## config.mk

```make
export PLATFORM = ihp-sg13g2
export DESIGN_NAME = uart_transceiver
export DESIGN_NICKNAME = d
export VERILOG_FILES = /design/src/rtl/uart_transceiver.sv
export SDC_FILE = /design/constraint.sdc
export NUM_CORES = 1
export LEC_CHECK = 0
export ABC_AREA = 1
export ABC_CLOCK_PERIOD_IN_PS = 1400
export BUFFER_PORTS_ARGS = -buffer_cell sg13g2_buf_2
export CORE_UTILIZATION = 45
export DETAILED_ROUTE_END_ITERATION = 8
export PLACE_DENSITY_LB_ADDON = 0.05
export SLEW_MARGIN = 40
export SYNTH_ARGS = -nofsm -noshare
export SYNTH_HDL_FRONTEND = slang
export SYNTH_SLANG_ARGS = --single-unit
```

## constraint.sdc

```tcl
create_clock -name clk -period 1.4 [get_ports clk]
set_input_delay 0 -clock clk [delete_from_list [all_inputs] [get_ports clk]]
set_output_delay 0 -clock clk [all_outputs]
set_load 0.01 [all_outputs]
```

## src/rtl/uart_transceiver.sv

```systemverilog
// Full-duplex 8N1 UART with valid/ready byte interfaces.
// TX and RX are independent; only clk and reset are shared.
module uart_transceiver #(
  parameter int CLOCK_FREQ = 125_000_000,
  parameter int BAUD_RATE  = 115_200
) (
  input  logic       clk,
  input  logic       reset,
  input  logic [7:0] data_in,
  input  logic       data_in_valid,
  output logic       data_in_ready,
  output logic [7:0] data_out,
  output logic       data_out_valid,
  input  logic       data_out_ready,
  input  logic       serial_in,
  output logic       serial_out
);

  localparam int SYMBOL_EDGE_TIME = CLOCK_FREQ / BAUD_RATE;
  localparam int SAMPLE_TIME = SYMBOL_EDGE_TIME / 2;
  localparam int CW = $clog2(SYMBOL_EDGE_TIME);
  localparam logic [CW-1:0] SYM_LAST =
    CW'(SYMBOL_EDGE_TIME - 1);
  localparam logic [CW-1:0] SMP_LAST =
    CW'(SAMPLE_TIME - 1);

  localparam logic [0:0] TX_IDLE = 1'b0;
  localparam logic [0:0] TX_BUSY = 1'b1;

  localparam logic [1:0] RX_IDLE  = 2'd0;
  localparam logic [1:0] RX_START = 2'd1;
  localparam logic [1:0] RX_DATA  = 2'd2;
  localparam logic [1:0] RX_STOP  = 2'd3;

  logic [0:0]    tx_state;
  logic [9:0]    tx_shift;
  logic [3:0]    tx_bit;
  logic [CW-1:0] tx_cnt;

  // Frame is {stop, data, start}; bit 0 is always on the wire.
  always_ff @(posedge clk) begin
    if (reset) begin
      tx_state <= TX_IDLE;
      tx_shift <= '1;
      tx_bit   <= '0;
      tx_cnt   <= '0;
    end else if (tx_state == TX_IDLE) begin
      if (data_in_valid) begin
        tx_state <= TX_BUSY;
        tx_shift <= {1'b1, data_in, 1'b0};
        tx_bit   <= '0;
        tx_cnt   <= '0;
      end
    end else if (tx_cnt == SYM_LAST) begin
      tx_cnt   <= '0;
      tx_shift <= {1'b1, tx_shift[9:1]};
      if (tx_bit == 4'd9) begin
        tx_state <= TX_IDLE;
      end else begin
        tx_bit <= tx_bit + 4'd1;
      end
    end else begin
      tx_cnt <= tx_cnt + 1'b1;
    end
  end

  assign data_in_ready = (tx_state == TX_IDLE);
  assign serial_out =
    (tx_state == TX_BUSY) ? tx_shift[0] : 1'b1;

  logic [1:0]    rx_sync;
  logic          rx;
  logic [1:0]    rx_state;
  logic [CW-1:0] rx_cnt;
  logic [2:0]    rx_bit;
  logic [7:0]    rx_shift;

  always_ff @(posedge clk) begin
    if (reset) begin
      rx_sync <= 2'b11;
    end else begin
      rx_sync <= {rx_sync[0], serial_in};
    end
  end

  assign rx = rx_sync[1];

  // Completion is written after the ready clear so a new byte wins.
  always_ff @(posedge clk) begin
    if (reset) begin
      rx_state       <= RX_IDLE;
      rx_cnt         <= '0;
      rx_bit         <= '0;
      rx_shift       <= '0;
      data_out       <= '0;
      data_out_valid <= 1'b0;
    end else begin
      if (data_out_ready) begin
        data_out_valid <= 1'b0;
      end
      unique case (rx_state)
        RX_IDLE: begin
          rx_cnt <= '0;
          if (!rx) begin
            rx_state <= RX_START;
          end
        end
        RX_START: begin
          if (rx_cnt == SMP_LAST) begin
            rx_cnt   <= '0;
            rx_bit   <= '0;
            rx_state <= rx ? RX_IDLE : RX_DATA;
          end else begin
            rx_cnt <= rx_cnt + 1'b1;
          end
        end
        RX_DATA: begin
          if (rx_cnt == SYM_LAST) begin
            rx_cnt   <= '0;
            rx_shift <= {rx, rx_shift[7:1]};
            rx_bit   <= rx_bit + 3'd1;
            if (rx_bit == 3'd7) begin
              rx_state <= RX_STOP;
            end
          end else begin
            rx_cnt <= rx_cnt + 1'b1;
          end
        end
        RX_STOP: begin
          if (rx_cnt == SYM_LAST) begin
            rx_cnt         <= '0;
            rx_state       <= RX_IDLE;
            data_out       <= rx_shift;
            data_out_valid <= 1'b1;
          end else begin
            rx_cnt <= rx_cnt + 1'b1;
          end
        end
        default: rx_state <= RX_IDLE;
      endcase
    end
  end

endmodule

```

## ihp-sg13g2_excerpts/config.mk

```make
# From ihp-sg13g2/config.mk (excerpt)
# A value set with ?= is a default, which the design's own settings replace.
export DONT_USE_CELLS += \
sg13g2_lgcp_1 \
sg13g2_sighold \
sg13g2_slgcp_1 \
sg13g2_dfrbp_2
export IO_PLACER_V ?= Metal2
export IO_PLACER_H ?= Metal3
export MIN_ROUTING_LAYER    ?= Metal2
export MAX_ROUTING_LAYER    ?= Metal5
```

## ihp-sg13g2_excerpts/tech.lef

```lef
# From ihp-sg13g2/lef/sg13g2_tech.lef (excerpt)
LAYER Metal1
  TYPE ROUTING ;
  DIRECTION HORIZONTAL ;
  PITCH 0.42 ;
  WIDTH 0.16 ;
END Metal1
LAYER Metal2
  TYPE ROUTING ;
  DIRECTION VERTICAL ;
  PITCH 0.48 ;
  WIDTH 0.20 ;
END Metal2
LAYER Metal3
  TYPE ROUTING ;
  DIRECTION HORIZONTAL ;
  PITCH 0.42 ;
  WIDTH 0.20 ;
END Metal3
LAYER Metal4
  TYPE ROUTING ;
  DIRECTION VERTICAL ;
  PITCH 0.48 ;
  WIDTH 0.20 ;
END Metal4
LAYER Metal5
  TYPE ROUTING ;
  DIRECTION HORIZONTAL ;
  PITCH 0.42 ;
  WIDTH 0.20 ;
END Metal5
# From ihp-sg13g2/lef/sg13g2_stdcell.lef (excerpt)
SITE CoreSite
  CLASS CORE ;
  SIZE 0.48 BY 3.78 ;
END CoreSite
```

## ihp-sg13g2_excerpts/setRC.tcl

```tcl
# From ihp-sg13g2/setRC.tcl (excerpt)
# kohm/um and pF/um, for estimates until the routed wires are extracted.
set_layer_rc -layer Metal2 -resistance 2.53519E-03 -capacitance 1.69121E-04
set_layer_rc -layer Metal3 -resistance 1.54329E-03 -capacitance 1.82832E-04
set_layer_rc -layer Metal4 -resistance 6.31424E-04 -capacitance 1.66454E-04
set_layer_rc -layer Metal5 -resistance 6.84051E-04 -capacitance 8.57431E-05
set_wire_rc -signal -resistance 2.07259E-03 -capacitance 1.73072E-04
set_wire_rc -clock -resistance 2.48603E-03 -capacitance 1.44812E-04
```

## ihp-sg13g2_excerpts/cells.lib

```liberty
/* An excerpt, not the whole library; the values are those that the flow read. Cells: for some kinds
   of gate, the type with the most total area after synthesis of the first run. It also covers part
   of the worst setup path after layout of the first run. Some of that path's arcs have their delay
   table, with only the index points near the path's slews and loads. Other cells, attributes and
   tables are omitted. */
/* ihp-sg13g2/lib/sg13g2_stdcell_typ_1p20V_25C.lib */
library (sg13g2_stdcell_typ_1p20V_25C) {
  delay_model : table_lookup;
  capacitive_load_unit (1,pf);
  leakage_power_unit : "1pW";
  time_unit : "1ns";
  voltage_unit : "1V";
  nom_temperature : 25;
  nom_voltage : 1.2;
  operating_conditions (sg13g2_stdcell_typ_1p20V_25C) {
    process : 1;
    temperature : 25;
    voltage : 1.2;
  }
  lu_table_template (TIMING_DELAY_7x7ds1) {
    variable_1 : input_net_transition;
    variable_2 : total_output_net_capacitance;
  }
  cell (sg13g2_a21oi_1) {
    area : 9.072;
    cell_leakage_power : 114.477;
    pin (Y) {
      direction : "output";
      function : "!((A1*A2)+B1)";
      timing () {
        related_pin : "A1";
        timing_sense : negative_unate;
        timing_type : combinational;
        cell_rise (TIMING_DELAY_7x7ds1) {
          index_1 ("0.0186, 0.0966");
          index_2 ("0.001, 0.0234");
          values ( \
            "0.0469102, 0.178703", \
            "0.0726478, 0.211162" \
          );
        }
      }
    }
    pin (A1) {
      direction : "input";
      capacitance : 0.00301392;
      rise_capacitance : 0.00298592;
      fall_capacitance : 0.00304192;
    }
    pin (A2) {
      direction : "input";
      capacitance : 0.00304949;
      rise_capacitance : 0.00309582;
      fall_capacitance : 0.00300316;
    }
    pin (B1) {
      direction : "input";
      capacitance : 0.00287829;
      rise_capacitance : 0.0029488;
      fall_capacitance : 0.00280779;
    }
  }
  cell (sg13g2_buf_1) {
    area : 7.2576;
    pin (X) {
      direction : "output";
      function : "A";
      timing () {
        related_pin : "A";
        timing_sense : positive_unate;
        timing_type : combinational;
        cell_fall (TIMING_DELAY_7x7ds1) {
          index_1 ("0.0966, 0.174");
          index_2 ("0.001, 0.0234");
          values ( \
            "0.0854813, 0.142136", \
            "0.105421, 0.163464" \
          );
        }
      }
    }
    pin (A) {
      direction : "input";
      capacitance : 0.00226339;
      rise_capacitance : 0.00229273;
      fall_capacitance : 0.00223405;
    }
  }
  cell (sg13g2_dfrbpq_1) {
    area : 48.9888;
    cell_leakage_power : 510.516;
    pin (Q) {
      direction : "output";
      function : "IQ";
      timing () {
        related_pin : "CLK";
        timing_sense : non_unate;
        timing_type : rising_edge;
        cell_rise (TIMING_DELAY_7x7ds1) {
          index_1 ("0.0186, 0.0966");
          index_2 ("0.001, 0.0234");
          values ( \
            "0.156312, 0.221556", \
            "0.193883, 0.259702" \
          );
        }
      }
    }
    pin (CLK) {
      direction : "input";
      capacitance : 0.00276968;
      rise_capacitance : 0.00296935;
      fall_capacitance : 0.00253673;
    }
    pin (D) {
      direction : "input";
      capacitance : 0.00141962;
      rise_capacitance : 0.00140953;
      fall_capacitance : 0.00142972;
    }
    pin (RESET_B) {
      direction : "input";
      capacitance : 0.00508666;
      rise_capacitance : 0.00509659;
      fall_capacitance : 0.00507838;
    }
    ff (IQ,IQN) {
      clear : "RESET_B'";
      clocked_on : "CLK";
      next_state : "D";
    }
  }
  cell (sg13g2_inv_4) {
    area : 10.8864;
    pin (Y) {
      direction : "output";
      function : "!(A)";
      timing () {
        related_pin : "A";
        timing_sense : negative_unate;
        timing_type : combinational;
        cell_fall (TIMING_DELAY_7x7ds1) {
          index_1 ("0.0186, 0.0966");
          index_2 ("0.001, 0.0936");
          values ( \
            "0.0162646, 0.0721143", \
            "0.0319803, 0.117677" \
          );
        }
      }
    }
    pin (A) {
      direction : "input";
      capacitance : 0.0112211;
      rise_capacitance : 0.0114223;
      fall_capacitance : 0.0110198;
    }
  }
  cell (sg13g2_nand2_1) {
    area : 7.2576;
    cell_leakage_power : 81.2456;
    pin (Y) {
      direction : "output";
      function : "!(A*B)";
    }
    pin (A) {
      direction : "input";
      capacitance : 0.00288593;
      rise_capacitance : 0.00292764;
      fall_capacitance : 0.00284422;
    }
    pin (B) {
      direction : "input";
      capacitance : 0.00297812;
      rise_capacitance : 0.00309603;
      fall_capacitance : 0.0028602;
    }
  }
  cell (sg13g2_nand2b_1) {
    area : 9.072;
    pin (Y) {
      direction : "output";
      function : "!(!A_N*B)";
      timing () {
        related_pin : "A_N";
        timing_sense : positive_unate;
        timing_type : combinational;
        cell_fall (TIMING_DELAY_7x7ds1) {
          index_1 ("0.0186, 0.0966");
          index_2 ("0.0234, 0.039");
          values ( \
            "0.158686, 0.222765", \
            "0.191487, 0.25572" \
          );
        }
      }
    }
    pin (A_N) {
      direction : "input";
      capacitance : 0.00224218;
      rise_capacitance : 0.0022721;
      fall_capacitance : 0.00221226;
    }
    pin (B) {
      direction : "input";
      capacitance : 0.00302537;
      rise_capacitance : 0.00314371;
      fall_capacitance : 0.00290704;
    }
  }
  cell (sg13g2_nand3_1) {
    area : 9.072;
    pin (Y) {
      direction : "output";
      function : "!(A*B*C)";
      timing () {
        related_pin : "A";
        timing_sense : negative_unate;
        timing_type : combinational;
        cell_fall (TIMING_DELAY_7x7ds1) {
          index_1 ("0.0966, 0.174");
          index_2 ("0.001, 0.0234");
          values ( \
            "0.0694206, 0.217081", \
            "0.0856332, 0.252329" \
          );
        }
      }
    }
    pin (A) {
      direction : "input";
      capacitance : 0.00287977;
      rise_capacitance : 0.00291574;
      fall_capacitance : 0.0028438;
    }
    pin (B) {
      direction : "input";
      capacitance : 0.00300949;
      rise_capacitance : 0.00311491;
      fall_capacitance : 0.00290407;
    }
    pin (C) {
      direction : "input";
      capacitance : 0.00297917;
      rise_capacitance : 0.00310025;
      fall_capacitance : 0.00285809;
    }
  }
  cell (sg13g2_nor4_2) {
    area : 21.7728;
    pin (Y) {
      direction : "output";
      function : "!(A+B+C+D)";
      timing () {
        related_pin : "C";
        timing_sense : negative_unate;
        timing_type : combinational;
        cell_rise (TIMING_DELAY_7x7ds1) {
          index_1 ("0.0186, 0.0966, 0.174");
          index_2 ("0.001, 0.0468");
          values ( \
            "0.0914896, 0.366506", \
            "0.115165, 0.392629", \
            "0.13108, 0.416917" \
          );
        }
      }
    }
    pin (A) {
      direction : "input";
      capacitance : 0.00575888;
      rise_capacitance : 0.00569235;
      fall_capacitance : 0.0058254;
    }
    pin (B) {
      direction : "input";
      capacitance : 0.00571716;
      rise_capacitance : 0.00569981;
      fall_capacitance : 0.0057345;
    }
    pin (C) {
      direction : "input";
      capacitance : 0.00567206;
      rise_capacitance : 0.00570015;
      fall_capacitance : 0.00564397;
    }
    pin (D) {
      direction : "input";
      capacitance : 0.00553397;
      rise_capacitance : 0.00571868;
      fall_capacitance : 0.00534926;
    }
  }
  cell (sg13g2_o21ai_1) {
    area : 9.072;
    cell_leakage_power : 126.64;
    pin (Y) {
      direction : "output";
      function : "!((A1+A2)*B1)";
    }
    pin (A1) {
      direction : "input";
      capacitance : 0.00337155;
      rise_capacitance : 0.00346418;
      fall_capacitance : 0.00327892;
    }
    pin (A2) {
      direction : "input";
      capacitance : 0.0033406;
      rise_capacitance : 0.00352754;
      fall_capacitance : 0.00315366;
    }
    pin (B1) {
      direction : "input";
      capacitance : 0.00320963;
      rise_capacitance : 0.00329962;
      fall_capacitance : 0.00311964;
    }
  }
}
```

---- The excerpt's cells in the synthesized netlist of the first run ----
instances and area
  library cell      count  total area (µm²)
  dfrbpq_1          60     2939.3
  a21oi_1           50     453.6
  o21ai_1           34     308.4
  nand2_1           38     275.8
  nand3_1           13     117.9
  nand2b_1          8      72.6
  buf_1             7      50.8
  nor4_2            1      21.8
  inv_4             1      10.9
  other types (21)  131    1092.0
  total             343    5343.2

---- Cell delays on the worst setup path of the routed design of the first run ----
Extracted parasitics: loads include the wires, and delays are computed at the effective capacitance, not at the whole load.
launch
  kind .................................... flip-flop to flip-flop
  launch clock arrival .................... 0.3251 ns
arcs
  library cell  arc       transitions   wire delay to the input (ns)  input slew (ns)  fanout  load capacitance (pF)  arc delay (ns)  arrival at the output (ns)
  dfrbpq_1      CLK -> Q  rise -> rise  0.0000                        0.0298           2       0.0190                 0.2139          0.5390
  inv_4         A -> Y    rise -> fall  0.0004                        0.0846           3       0.0197                 0.0459          0.5852
  nor4_2        C -> Y    fall -> rise  0.0001                        0.0311           2       0.0085                 0.1403          0.7257
  nand3_1       A -> Y    rise -> fall  0.0001                        0.1309           2       0.0104                 0.1422          0.8679
  buf_1         A -> X    fall -> fall  0.0001                        0.1199           4       0.0189                 0.1369          1.0049
  nand2b_1      A_N -> Y  fall -> fall  0.0002                        0.0681           5       0.0244                 0.1833          1.1884
  nand2_1       B -> Y    fall -> rise  0.0002                        0.1528           3       0.0138                 0.1173          1.3059
  nand2_1       A -> Y    rise -> fall  0.0002                        0.0905           1       0.0047                 0.0694          1.3755
  a21oi_1       A1 -> Y   fall -> rise  0.0000                        0.0500           1       0.0026                 0.0666          1.4421
at the end point
  data arrival time ....................... 1.4421 ns
  data required time ...................... 1.5994 ns
  slack ................................... 0.1573 ns

==> run metrics, run 1 <==
Core ar.=~11000 um2; crit-path leading delay family=simple AND/OR/NAND/NOR gates; worst reg2reg path depth=8; drt first pass iters=4; fill count=about 660; GPL Wtd Cong=around 0.47; leakage=roughly 0.33 uW; vias per cell=around 5; worst path arrival time=between 1 and 1.5 ns; # DRC=0; Tcrit/Tclk final=88.77%; Peak Freq=approximately 800 MHz; Combinational Power Share=under 10%; # port buffers=23; Net Sw Power=733.0 uW; Yosys warnings=1; die height=144.0 um; ordered cell list for the critical path=inv_4 > nor4_2 > nand3_1 > buf_1 > nand2b_1 > nand2_1 > nand2_1 > a21oi_1; worst path required time=between 1.5 and 2 ns; die area=between 20000 and 25000 um2; Initial DRC Count=about 110; Hold Path Depth=5; Tot Pwr=between 4000 and 5000 uW; number of global-route vias before repair=between 2000 and 2500; Final Hold Violating Endpoints=0; crit path capture type=flop; grt total ovfl=0; crit path max fanout=5; Worst Setup Path Type=reg2reg; Worst R2R Start=rx_cnt[2]$_SDFF_PP0_; Slowest-stage cell, CP=dfrbpq_1; Initial Utilization=a little under half; Mapped Area=approximately 5300 um2; Synth Area per Inst=15.58 um2; Pwr Density=roughly 600 nW/um2; max_slew headroom=a little under 90%; Worst Hold End=tx_cnt[10]$_SDFFE_PP0P_; latest clock arrival within the worst-skew pair=between 0.3 and 0.4 ns; Area Overhead vs Synth=25.16%; CTS buffer count=17; violations in the final reports=max-fanout violations; register clock-pin slew on the reported worst setup and hold paths=about 0.030 ns; Min Clock Period, post-route=about 1.2 ns; Tightest Pin Transition=0.2801 ns; WL/cell=around 17 um; Max Root-Sink Buffers=2; Critical Path Max Stage Delay=about 0.21 ns; RSZ-0062 raised after global routing=false; sequential share of power=between 50% and 60%; reg-to-reg endpoint=rx_bit[2]$_SDFFE_PP0P_; CTS root buffer=buf_4; Tap Cells=0; Hold Crit Class=in2reg; largest net degree at the start of global routing=17; most used cell, CP=nand2_1; Rows=28; max-fanout violation count=1; post-synthesis cell type count=30; critical path launch point type=flop; Setup Skew=approximately 0.0031 ns; R2R setup slack=roughly 0.16 ns; Setup Viol. Count Final=0; Vias=between 2000 and 2500; sw frac=17.77%; global-route wire length before repair=roughly 14000 um; IO Count=24; FF+latch count, synth=60; Setup TNS=0 ns; Hold Crit Start=data_in_valid; HPWL after DPL=about 6000 um; Seq/Total Area, Yosys=55.01%; worst path bufs/invs=2; Sink Count=60; final WL=around 8000 um; max_cap viols=0; Pint=~3400 uW; # H-tree levels=4; total global-route track usage=between 5 and 6%; Final ANT Viol Nets=0; Die X-Extent=~140 um; CTS tree=built; outcome=finished, violations left; Util after Layout=around 58%; clock power share=32.9%; Max Slew Vio Count=0; Max VDD drop=approximately 4.6 mV; Antenna Diode Count=0; Syn Inst Count=around 340; initial antenna violation count=0; share of post-route cells with drive strength above 1=11.02%; fin nets=483
[cell families (layout without fill, tap and decap cells)]
kind of cell           count (synthesis)  after routing  share of synthesized area (%)
AO/OA/AOI/OAI                         93             93                          16.26
XOR/XNOR                               9              9                          2.445
buffers and inverters                 58            128                          6.927
flip-flops                            60             60                          55.01
multiplexers                           1              1                         0.3396
other                                  1             60                         0.1358
AND/OR/NAND/NOR                      121            121                          18.88
[power groups by stage]
| stage | clock [uW] | combinational (uW) | sequential (uW) |
|---|---|---|---|
| after global routing | 1470 | 394 | 2430 |
| after CTS | 1390 | 342 | 2430 |
| after global placement | 0 | 319 | 2450 |
| after floorplan | 0 | 244 | 2440 |
| final | 1360 | 343 | 2430 |
| after detailed placement | 0 | 320 | 2450 |
[sequential cells by signal, summed over array words and instances (netlist names)]
register        flops
tx_cnt             11
rx_state            2
tx_shift            9
rx_sync             2
data_out            8
rx_shift            8
rx_cnt             11
rx_bit              3
tx_bit              4
tx_state            1
data_out_valid      1
[synth_stat cells, drive strengths merged]
master	n	area (um2)
dfrbpq	60	2939
a21oi	51	468.1
inv	47	263.1
nand2	38	275.8
nor2	34	246.8
o21ai	34	308.4
nor3	19	194.1
nand3	13	117.9
buf	11	107.0
nand2b	8	72.58
xnor2	7	101.6
a22oi	6	65.09
nor2b	5	48.99
nor4	2	32.66
xor2	2	29.03
a21o	1	12.70
a221oi	1	14.52
and2	1	9.072
mux2	1	18.14
nand4	1	10.89
tiehi	1	7.258
[layout by cell type (no fill, tap or decap), types with 8 or more instances in the layout]
cell type	n
dfrbpq_1	60
tiehi	60
dlygate4sd3_1	12
nand3_1	13
nor3_1	16
buf_2	24
o21ai_1	34
nor2_1	34
buf_1	23
buf_8	17
nand2_1	37
a21oi_1	50
nand2b_1	8
inv_1	48
[worst reg2reg max path, stage by stage, from the launching register on]
cell      delay [ns]
dfrbpq_1        0.21
inv_4           0.05
nor4_2          0.14
nand3_1         0.14
buf_1           0.14
nand2b_1        0.18
nand2_1         0.12
nand2_1         0.07
a21oi_1         0.07
[repair_timing]
item / CTS / global route
resized for setup: 0 / 2
hold buffers: 12 / 0
endpoints found under the setup margin: 0 / 6
setup buffers: 0 / 0
endpoints found under the hold margin: 14 / 0
[layout make-up]
type | instances | area (um2) | share of cell area (%)
inverter | 47 | 264.9 | 3.961
tie | 60 | 435.5 | 6.511
clock buffer | 17 | 391.9 | 5.860
multi-input combinational | 224 | 2030 | 30.36
timing repair buffer | 60 | 604.2 | 9.034
sequential | 60 | 2939 | 43.95
clock inverter | 4 | 21.77 | 0.3256
[per-layer routing]
| layer | routed length, um | share of wire, % | up-vias | track usage, % |
|---|---|---|---|---|
| Metal4 | 133 | 1.7 | 0 | 0 |
| Metal3 | 3613 | 45 | 29 | 9.593 |
| Metal2 | 4300 | 53 | 999 | 14.66 |
| Metal1 | - | - | 1374 | - |
| Metal5 | 0 | 0 | - | 0 |
[how the worst max path moves through the flow]
stage | from | endpoint | cells past startpoint
global placement | tx_cnt[3]$_SDFFE_PP0P_ | tx_shift[6]$_SDFFE_PP1P_ | 9
global route | tx_cnt[3]$_SDFFE_PP0P_ | tx_cnt[10]$_SDFFE_PP0P_ | 8
floorplan | rx_cnt[2]$_SDFF_PP0_ | data_out[7]$_SDFFE_PP0P_ | 7
CTS | tx_cnt[3]$_SDFFE_PP0P_ | tx_shift[6]$_SDFFE_PP1P_ | 9
finish | rx_cnt[2]$_SDFF_PP0_ | rx_bit[2]$_SDFFE_PP0P_ | 8
detailed placement | tx_cnt[3]$_SDFFE_PP0P_ | tx_shift[6]$_SDFFE_PP1P_ | 9
[through the flow]
stage	area, um2	instances	setup WS (ns)	hold WS [ns]
3_3_place_gp	6073	439	0.1259	0.1627
4_1_cts	6682	472	0.1027	0.03967
5_1_grt	6688	472	0.007504	0.05816
6_report	6688	472	0.1573	0.04999
3_5_place_dp	6073	439	0.1227	0.1618
2_1_floorplan	5772	402	0.2142	0.09675
Note: power is estimated with default switching activity, not from simulation.
==> run 2: changes to the inputs <==
CTS_BUF_LIST = sg13g2_buf_4   (was default)
==> run 2 against run 1 <==
  * The flow still finishes with violations (max-fanout violations)
  * Clock power shrank 37%
  * Final cell count shrank 1.1%
  * Utilization shrank 2.0 points
  * Global-route usage shrank 0.079 points
  * Total power shrank 13%
  * Worst hold slack lost 0.042 ns
  * Non-clock buffer count shrank 5
  * First-iteration DRC count grew 14%
  * Worst setup slack lost 0.0076 ns
  * Maximum frequency shrank 0.61%
  * Critical path type unchanged
  * Highest routed layer unchanged
==> run metrics, run 2 (synthesis results as in run 1) <==
outcome=finished, violations left (unchanged); violations in the final reports=max-fanout violations (unchanged); worst reg2reg path depth=8 (unchanged); flip-flop and latch area=2939 um2 (unchanged); Metal4 wire len=83 um (was 133 um); setup ws final=0.1496 ns (was 0.1573 ns); Tap Cells=0 (unchanged); crit path max fanout=5 (unchanged); global-route wire length before repair=13410 um (was 13640 um); Area Overhead vs Synth=20.92% (was 25.16%); max-fanout violation count=1 (unchanged); CTS root buffer=buf_4 (unchanged); most frequent cells in the layout=dfrbpq_1, tiehi, a21oi_1, inv_1, nand2_1 (unchanged); Pint=2962 uW (was 3392 uW); Peak Freq=799.8 MHz (was 804.7 MHz); Combinational Power Share=9.2% (was 8.3%); Die X-Extent=144.0 um (unchanged); # port buffers=23 (unchanged); Max Root-Sink Buffers=2 (unchanged); Regs by FF count=rx_cnt (11), tx_cnt (11), tx_shift (9) (unchanged); latest clock arrival within the worst-skew pair=0.28 ns (was 0.33 ns); worst path arrival time=1.40 ns (was 1.44 ns); initial antenna violation count=0 (unchanged); # H-tree levels=4 (unchanged); largest net degree at the start of global routing=17 (unchanged); final WL=7943 um (was 8046 um); Metal3 WL=3606 um (was 3613 um); Max Slew Vio Count=0 (unchanged); Slowest-stage cell, CP=dfrbpq_1 (unchanged); Max VDD drop=4.914 mV (was 4.568 mV); Tcrit/Tclk final=89.31% (was 88.77%); die area=20730 um2 (unchanged); Critical Path Max Stage Delay=0.22 ns (was 0.21 ns); CTS tree=built (unchanged); Core ar.=11480 um2 (unchanged); grt total ovfl=0 (unchanged); Worst Setup Path Type=reg2reg (unchanged); max_slew headroom=88.90% (was 88.83%); max_cap viols=0 (unchanged); vias per cell=5.103 (was 5.089); Hold Crit Class=in2reg (unchanged); crit path capture type=flop (unchanged); register clock-pin slew on the reported worst setup and hold paths=0.04 ns (was 0.03 ns); multi-input logic area=2030 um2 (unchanged); most used cell, CP=nand2_1 (unchanged); fill count=676 (was 659); Setup TNS=0 ns (unchanged); GPL Wtd Cong=0.4719 (unchanged); clock power share=23.6% (was 32.9%); WL/cell=17.01 um (was 17.05 um); CTS buffer count=17 (unchanged); sequential share of power=67.2% (was 58.8%); WL Metal2=4252 um (was 4300 um); Setup Viol. Count Final=0 (unchanged); drt first pass iters=4 (unchanged); Setup Skew=0.004093 ns (was 0.003123 ns); worst path required time=1.55 ns (was 1.60 ns); critical path launch point type=flop (unchanged); Initial Utilization=46.54% (unchanged); leakage=0.3317 uW (was 0.3252 uW); Final Hold Violating Endpoints=0 (unchanged); die height=144.0 um (unchanged); fin nets=478 (was 483); Rows=28 (unchanged); Antenna Diode Count=0 (unchanged); Hold Path Depth=5 (unchanged); HPWL after DPL=6094 um (unchanged); Final ANT Viol Nets=0 (unchanged); Initial DRC Count=123 (was 108); Tightest Pin Transition=0.2784 ns (was 0.2801 ns); share of post-route cells with drive strength above 1=11.13% (was 11.02%); post-CTS setup buffers=0 (unchanged); RSZ-0062 raised after global routing=false (unchanged); ordered cell list for the critical path=inv_4 > nor4_2 > nand3_1 > buf_1 > nand2b_1 > nand2_1 > nand2_1 > a21oi_1 (unchanged); total global-route track usage=5.843% (was 5.922%); Min Clock Period, post-route=1.250 ns (was 1.243 ns); IO Count=24 (unchanged); Net Sw Power=643.1 uW (was 733.0 uW); worst slack, placed=0.1227 ns (unchanged); # DRC=0 (unchanged); number of global-route vias before repair=2424 (was 2455); Sink Count=60 (unchanged); Vias=2383 (was 2402); sw frac=17.83% (was 17.77%); Pwr Density=558.1 nW/um2 (was 616.9 nW/um2)
[run 2: changes by cell type in the layout (fill, tap and decap cells not counted)]
cell / before / now
buf_4: 1 / 17
buf_8: 17 / 1
dlygate4sd3_1: 12 / 7
[run 2: final cells by class]
class / count / share of cell area (%)
clock buffers: 17 / 3.819
clock inverters: 4 / 0.3370
inverters: 47 / 4.100
multi-input cells: 224 / 31.42
flip-flops and latches: 60 / 45.49
tie cells: 60 / 6.740
repair buffers: 55 / 8.088
[run 2: path summary, 6_finish.rpt]
path,start,to,slack (ns)
max,rx_cnt[2]$_SDFF_PP0_,rx_bit[1]$_SDFFE_PP0P_,0.15
min,data_in[1],tx_shift[2]$_SDFFE_PP1P_,0.008
max reg2reg,rx_cnt[2]$_SDFF_PP0_,rx_bit[1]$_SDFFE_PP0P_,0.15
min reg2reg,rx_sync[0]$_SDFF_PP1_,rx_sync[1]$_SDFF_PP1_,0.27
[run 2: layer usage]
metal | track usage, % | part of all wire, % | vias up
Metal1 | - | - | 1366
Metal2 | 14.23 | 54 | 996
Metal3 | 9.645 | 45 | 21
Metal4 | 0 | 1.0 | 0
Metal5 | 0 | 0 | -
[run 2: worst max-delay path: cells and delay by family (launching register included)]
kind	cells	cell delay, ns
AO/OA/AOI/OAI	1	0.07
buffers and inverters	2	0.19
flip-flops	1	0.22
AND/OR/NAND/NOR	5	0.65
[run 2: through the flow]
step | instance area [um2] | hold WS (ns) | utilization [%] | power, uW | instances
after global placement | 6073 | 0.1627 | 52.89 | 2768 | 439
after floorplan | 5772 | 0.09675 | - | 2680 | 402
after global routing | 6461 | 0.001769 | 56.27 | 3772 | 467
final | 6461 | 0.008267 | 56.27 | 3606 | 467
after CTS | 6456 | 0.0008526 | 56.23 | 3645 | 467
after detailed placement | 6073 | 0.1618 | 52.89 | 2769 | 439
[run 2: power by group through the flow]
stage / combinational [uW] / sequential (uW) / clock (uW)
2_1_floorplan: 244 / 2440 / 0
3_3_place_gp: 319 / 2450 / 0
3_5_place_dp: 320 / 2450 / 0
4_1_cts: 334 / 2420 / 889
5_1_grt: 385 / 2430 / 961
6_report: 333 / 2420 / 851
[run 2: what timing repair did]
item | CTS | global route
gates resized for setup | 0 | 2
hold buffers | 7 | 0
endpoints found under the setup margin | 0 | 6
endpoints found under the hold margin | 6 | 0
==> run 3: changes to the inputs <==
CORE_UTILIZATION = 55   (was 45)
==> run 3 against run 2 <==
  * The flow still finishes with violations (max-fanout violations)
  * Via count up 3.0%
  * Register-to-register slack about the same
  * Worst hold slack better by 0.0067 ns
  * Sequential power about the same
  * Critical path type unchanged
  * Critical endpoint is now data_out[6]$_SDFFE_PP0P_
  * Largest power group unchanged
==> run metrics, run 3 (synthesis results as in run 1) <==
Hold Crit Class=in2reg (unchanged); crit path max fanout=7 (was 5); Combinational Power Share=9.4% (was 9.2%); latest clock arrival within the worst-skew pair=0.27 ns (was 0.28 ns); GPL Wtd Cong=0.4676 (was 0.4719); grt total ovfl=0 (unchanged); final std cells w/o fill=469 (was 467); most frequent cells in the layout=dfrbpq_1, tiehi, a21oi_1, inv_1, nand2_1 (unchanged); largest net degree at the start of global routing=17 (unchanged); WL Metal2=4579 um (was 4252 um); Min Clock Period, post-route=1.259 ns (was 1.250 ns); global-route wire length before repair=14180 um (was 13410 um); fin nets=480 (was 478); Tightest Pin Transition=0.2813 ns (was 0.2784 ns); Max Root-Sink Buffers=2 (unchanged); CTS buffer count=17 (unchanged); WL/cell=17.58 um (was 17.01 um); sequential share of power=67.2% (about the same); outcome=finished, violations left (unchanged); Max Slew Vio Count=0 (unchanged); RSZ-0062 raised after global routing=false (unchanged); Vias=2455 (was 2383); Final Hold Violating Endpoints=0 (unchanged); Pint=2964 uW (was 2962 uW); CTS tree=built (unchanged); Initial DRC Count=120 (was 123); Regs by FF count=rx_cnt (11), tx_cnt (11), tx_shift (9) (unchanged); Max VDD drop=4.445 mV (was 4.914 mV); violations in the final reports=max-fanout violations (unchanged); IO Count=24 (unchanged); DP Cell Count=438 (was 439); Antenna Diode Count=0 (unchanged); final instance area=6505 um2 (was 6461 um2); register clock-pin slew on the reported worst setup and hold paths=0.04 ns (about the same); die area=17840 um2 (was 20730 um2); max_cap viols=0 (unchanged); number of global-route vias before repair=2579 (was 2424); Tap Cells=0 (unchanged); share of post-route cells with drive strength above 1=11.30% (was 11.13%); die height=133.6 um (was 144.0 um); leakage=0.1992 uW (was 0.3317 uW); vias per cell=5.235 (was 5.103); Tcrit/Tclk final=89.93% (was 89.31%); Pwr Density=554.4 nW/um2 (was 558.1 nW/um2); critical path launch point type=flop (unchanged); total global-route track usage=7.008% (was 5.843%); Area Overhead vs Synth=21.73% (was 20.92%); worst path required time=1.55 ns (about the same); # port buffers=23 (unchanged); worst path arrival time=1.40 ns (about the same); final WL=8243 um (was 7943 um); Core ar.=9253 um2 (was 11480 um2); Worst Setup Path Type=reg2reg (unchanged); drt first pass iters=5 (was 4); Sink Count=60 (unchanged); HPWL after DPL=6249 um (was 6094 um); dpl cell area=6066 um2 (was 6073 um2); Final ANT Viol Nets=0 (unchanged); # H-tree levels=4 (unchanged); Initial Utilization=57.75% (was 46.54%); max-fanout violation count=1 (unchanged); max_slew headroom=88.78% (was 88.90%); clock power share=23.4% (was 23.6%); Peak Freq=794.3 MHz (was 799.8 MHz); CTS root buffer=buf_4 (unchanged); Setup TNS=0 ns (unchanged); # DRC=0 (unchanged); Net Sw Power=642.0 uW (was 643.1 uW); Setup Skew=0.004609 ns (was 0.004093 ns); Die X-Extent=133.6 um (was 144.0 um); initial antenna violation count=0 (unchanged); sw frac=17.80% (was 17.83%); Metal4 wire len=124 um (was 83 um); Setup Viol. Count Final=0 (unchanged); crit path capture type=flop (unchanged); Metal3 WL=3538 um (was 3606 um); Rows=25 (was 28)
==> run 3: worst paths after layout <==
check	start	endpoint	slack, ns	cells after the start
worst max-delay path	rx_cnt[4]$_SDFF_PP0_	data_out[6]$_SDFFE_PP0P_	0.14	7
worst min-delay path	data_in[5]	tx_shift[6]$_SDFFE_PP1P_	0.01	5
worst max register to register	rx_cnt[4]$_SDFF_PP0_	data_out[6]$_SDFFE_PP0P_	0.14	7
worst min register to register	rx_sync[0]$_SDFF_PP1_	rx_sync[1]$_SDFF_PP1_	0.27	1
==> run 3: worst max-delay path: stages (launching register included) <==
cell      delay [ns]
dfrbpq_1        0.22
nand2_1         0.09
nor3_1          0.10
nand3_1         0.15
nor3_2          0.26
buf_2           0.17
o21ai_1         0.07
a21oi_1         0.08
==> run 3: metrics by stage <==
stage	hold WS (ns)	setup slack [ns]	util, %	power [uW]
after floorplan	0.09675	0.2142	-	2680
after global placement	0.1601	0.1508	65.55	2758
after detailed placement	0.1644	0.1320	65.55	2765
after CTS	0.003179	0.1147	70.22	3628
after global routing	0.004755	0.01658	70.29	3756
final	0.01496	0.1410	70.29	3606
==> run 3: final cells by class <==
type                    instances  area [um2]
tie cells                      60       435.5
multi-input cells             224        2030
clock buffers                  17       246.8
clock inverters                 4       21.77
fillers                       455        2749
flip-flops and latches         60        2939
repair buffers                 57       567.9
inverters                      47       263.1
==> run 3: layer usage <==
metal / track usage (%) / part of all wire (%) / vias up
Metal1: - / - / 1378
Metal2: 18.06 / 56 / 1049
Metal3: 10.83 / 43 / 28
Metal4: 0 / 1.5 / 0
Metal5: 0 / 0 / -
==> run 3: power groups by stage <==
stage / combinational, uW / sequential (uW) / clock [uW]
2_1_floorplan: 244 / 2440 / 0
4_1_cts: 334 / 2420 / 870
6_report: 339 / 2420 / 843
5_1_grt: 389 / 2430 / 939
3_5_place_dp: 315 / 2450 / 0
3_3_place_gp: 309 / 2450 / 0
==> run 3: repair_timing <==
action / in CTS / in global routing
resized for setup: 0 / 3
endpoints found under the setup margin: 0 / 9
setup buffers: 0 / 0
endpoints found under the hold margin: 14 / 0
hold buffers: 10 / 0
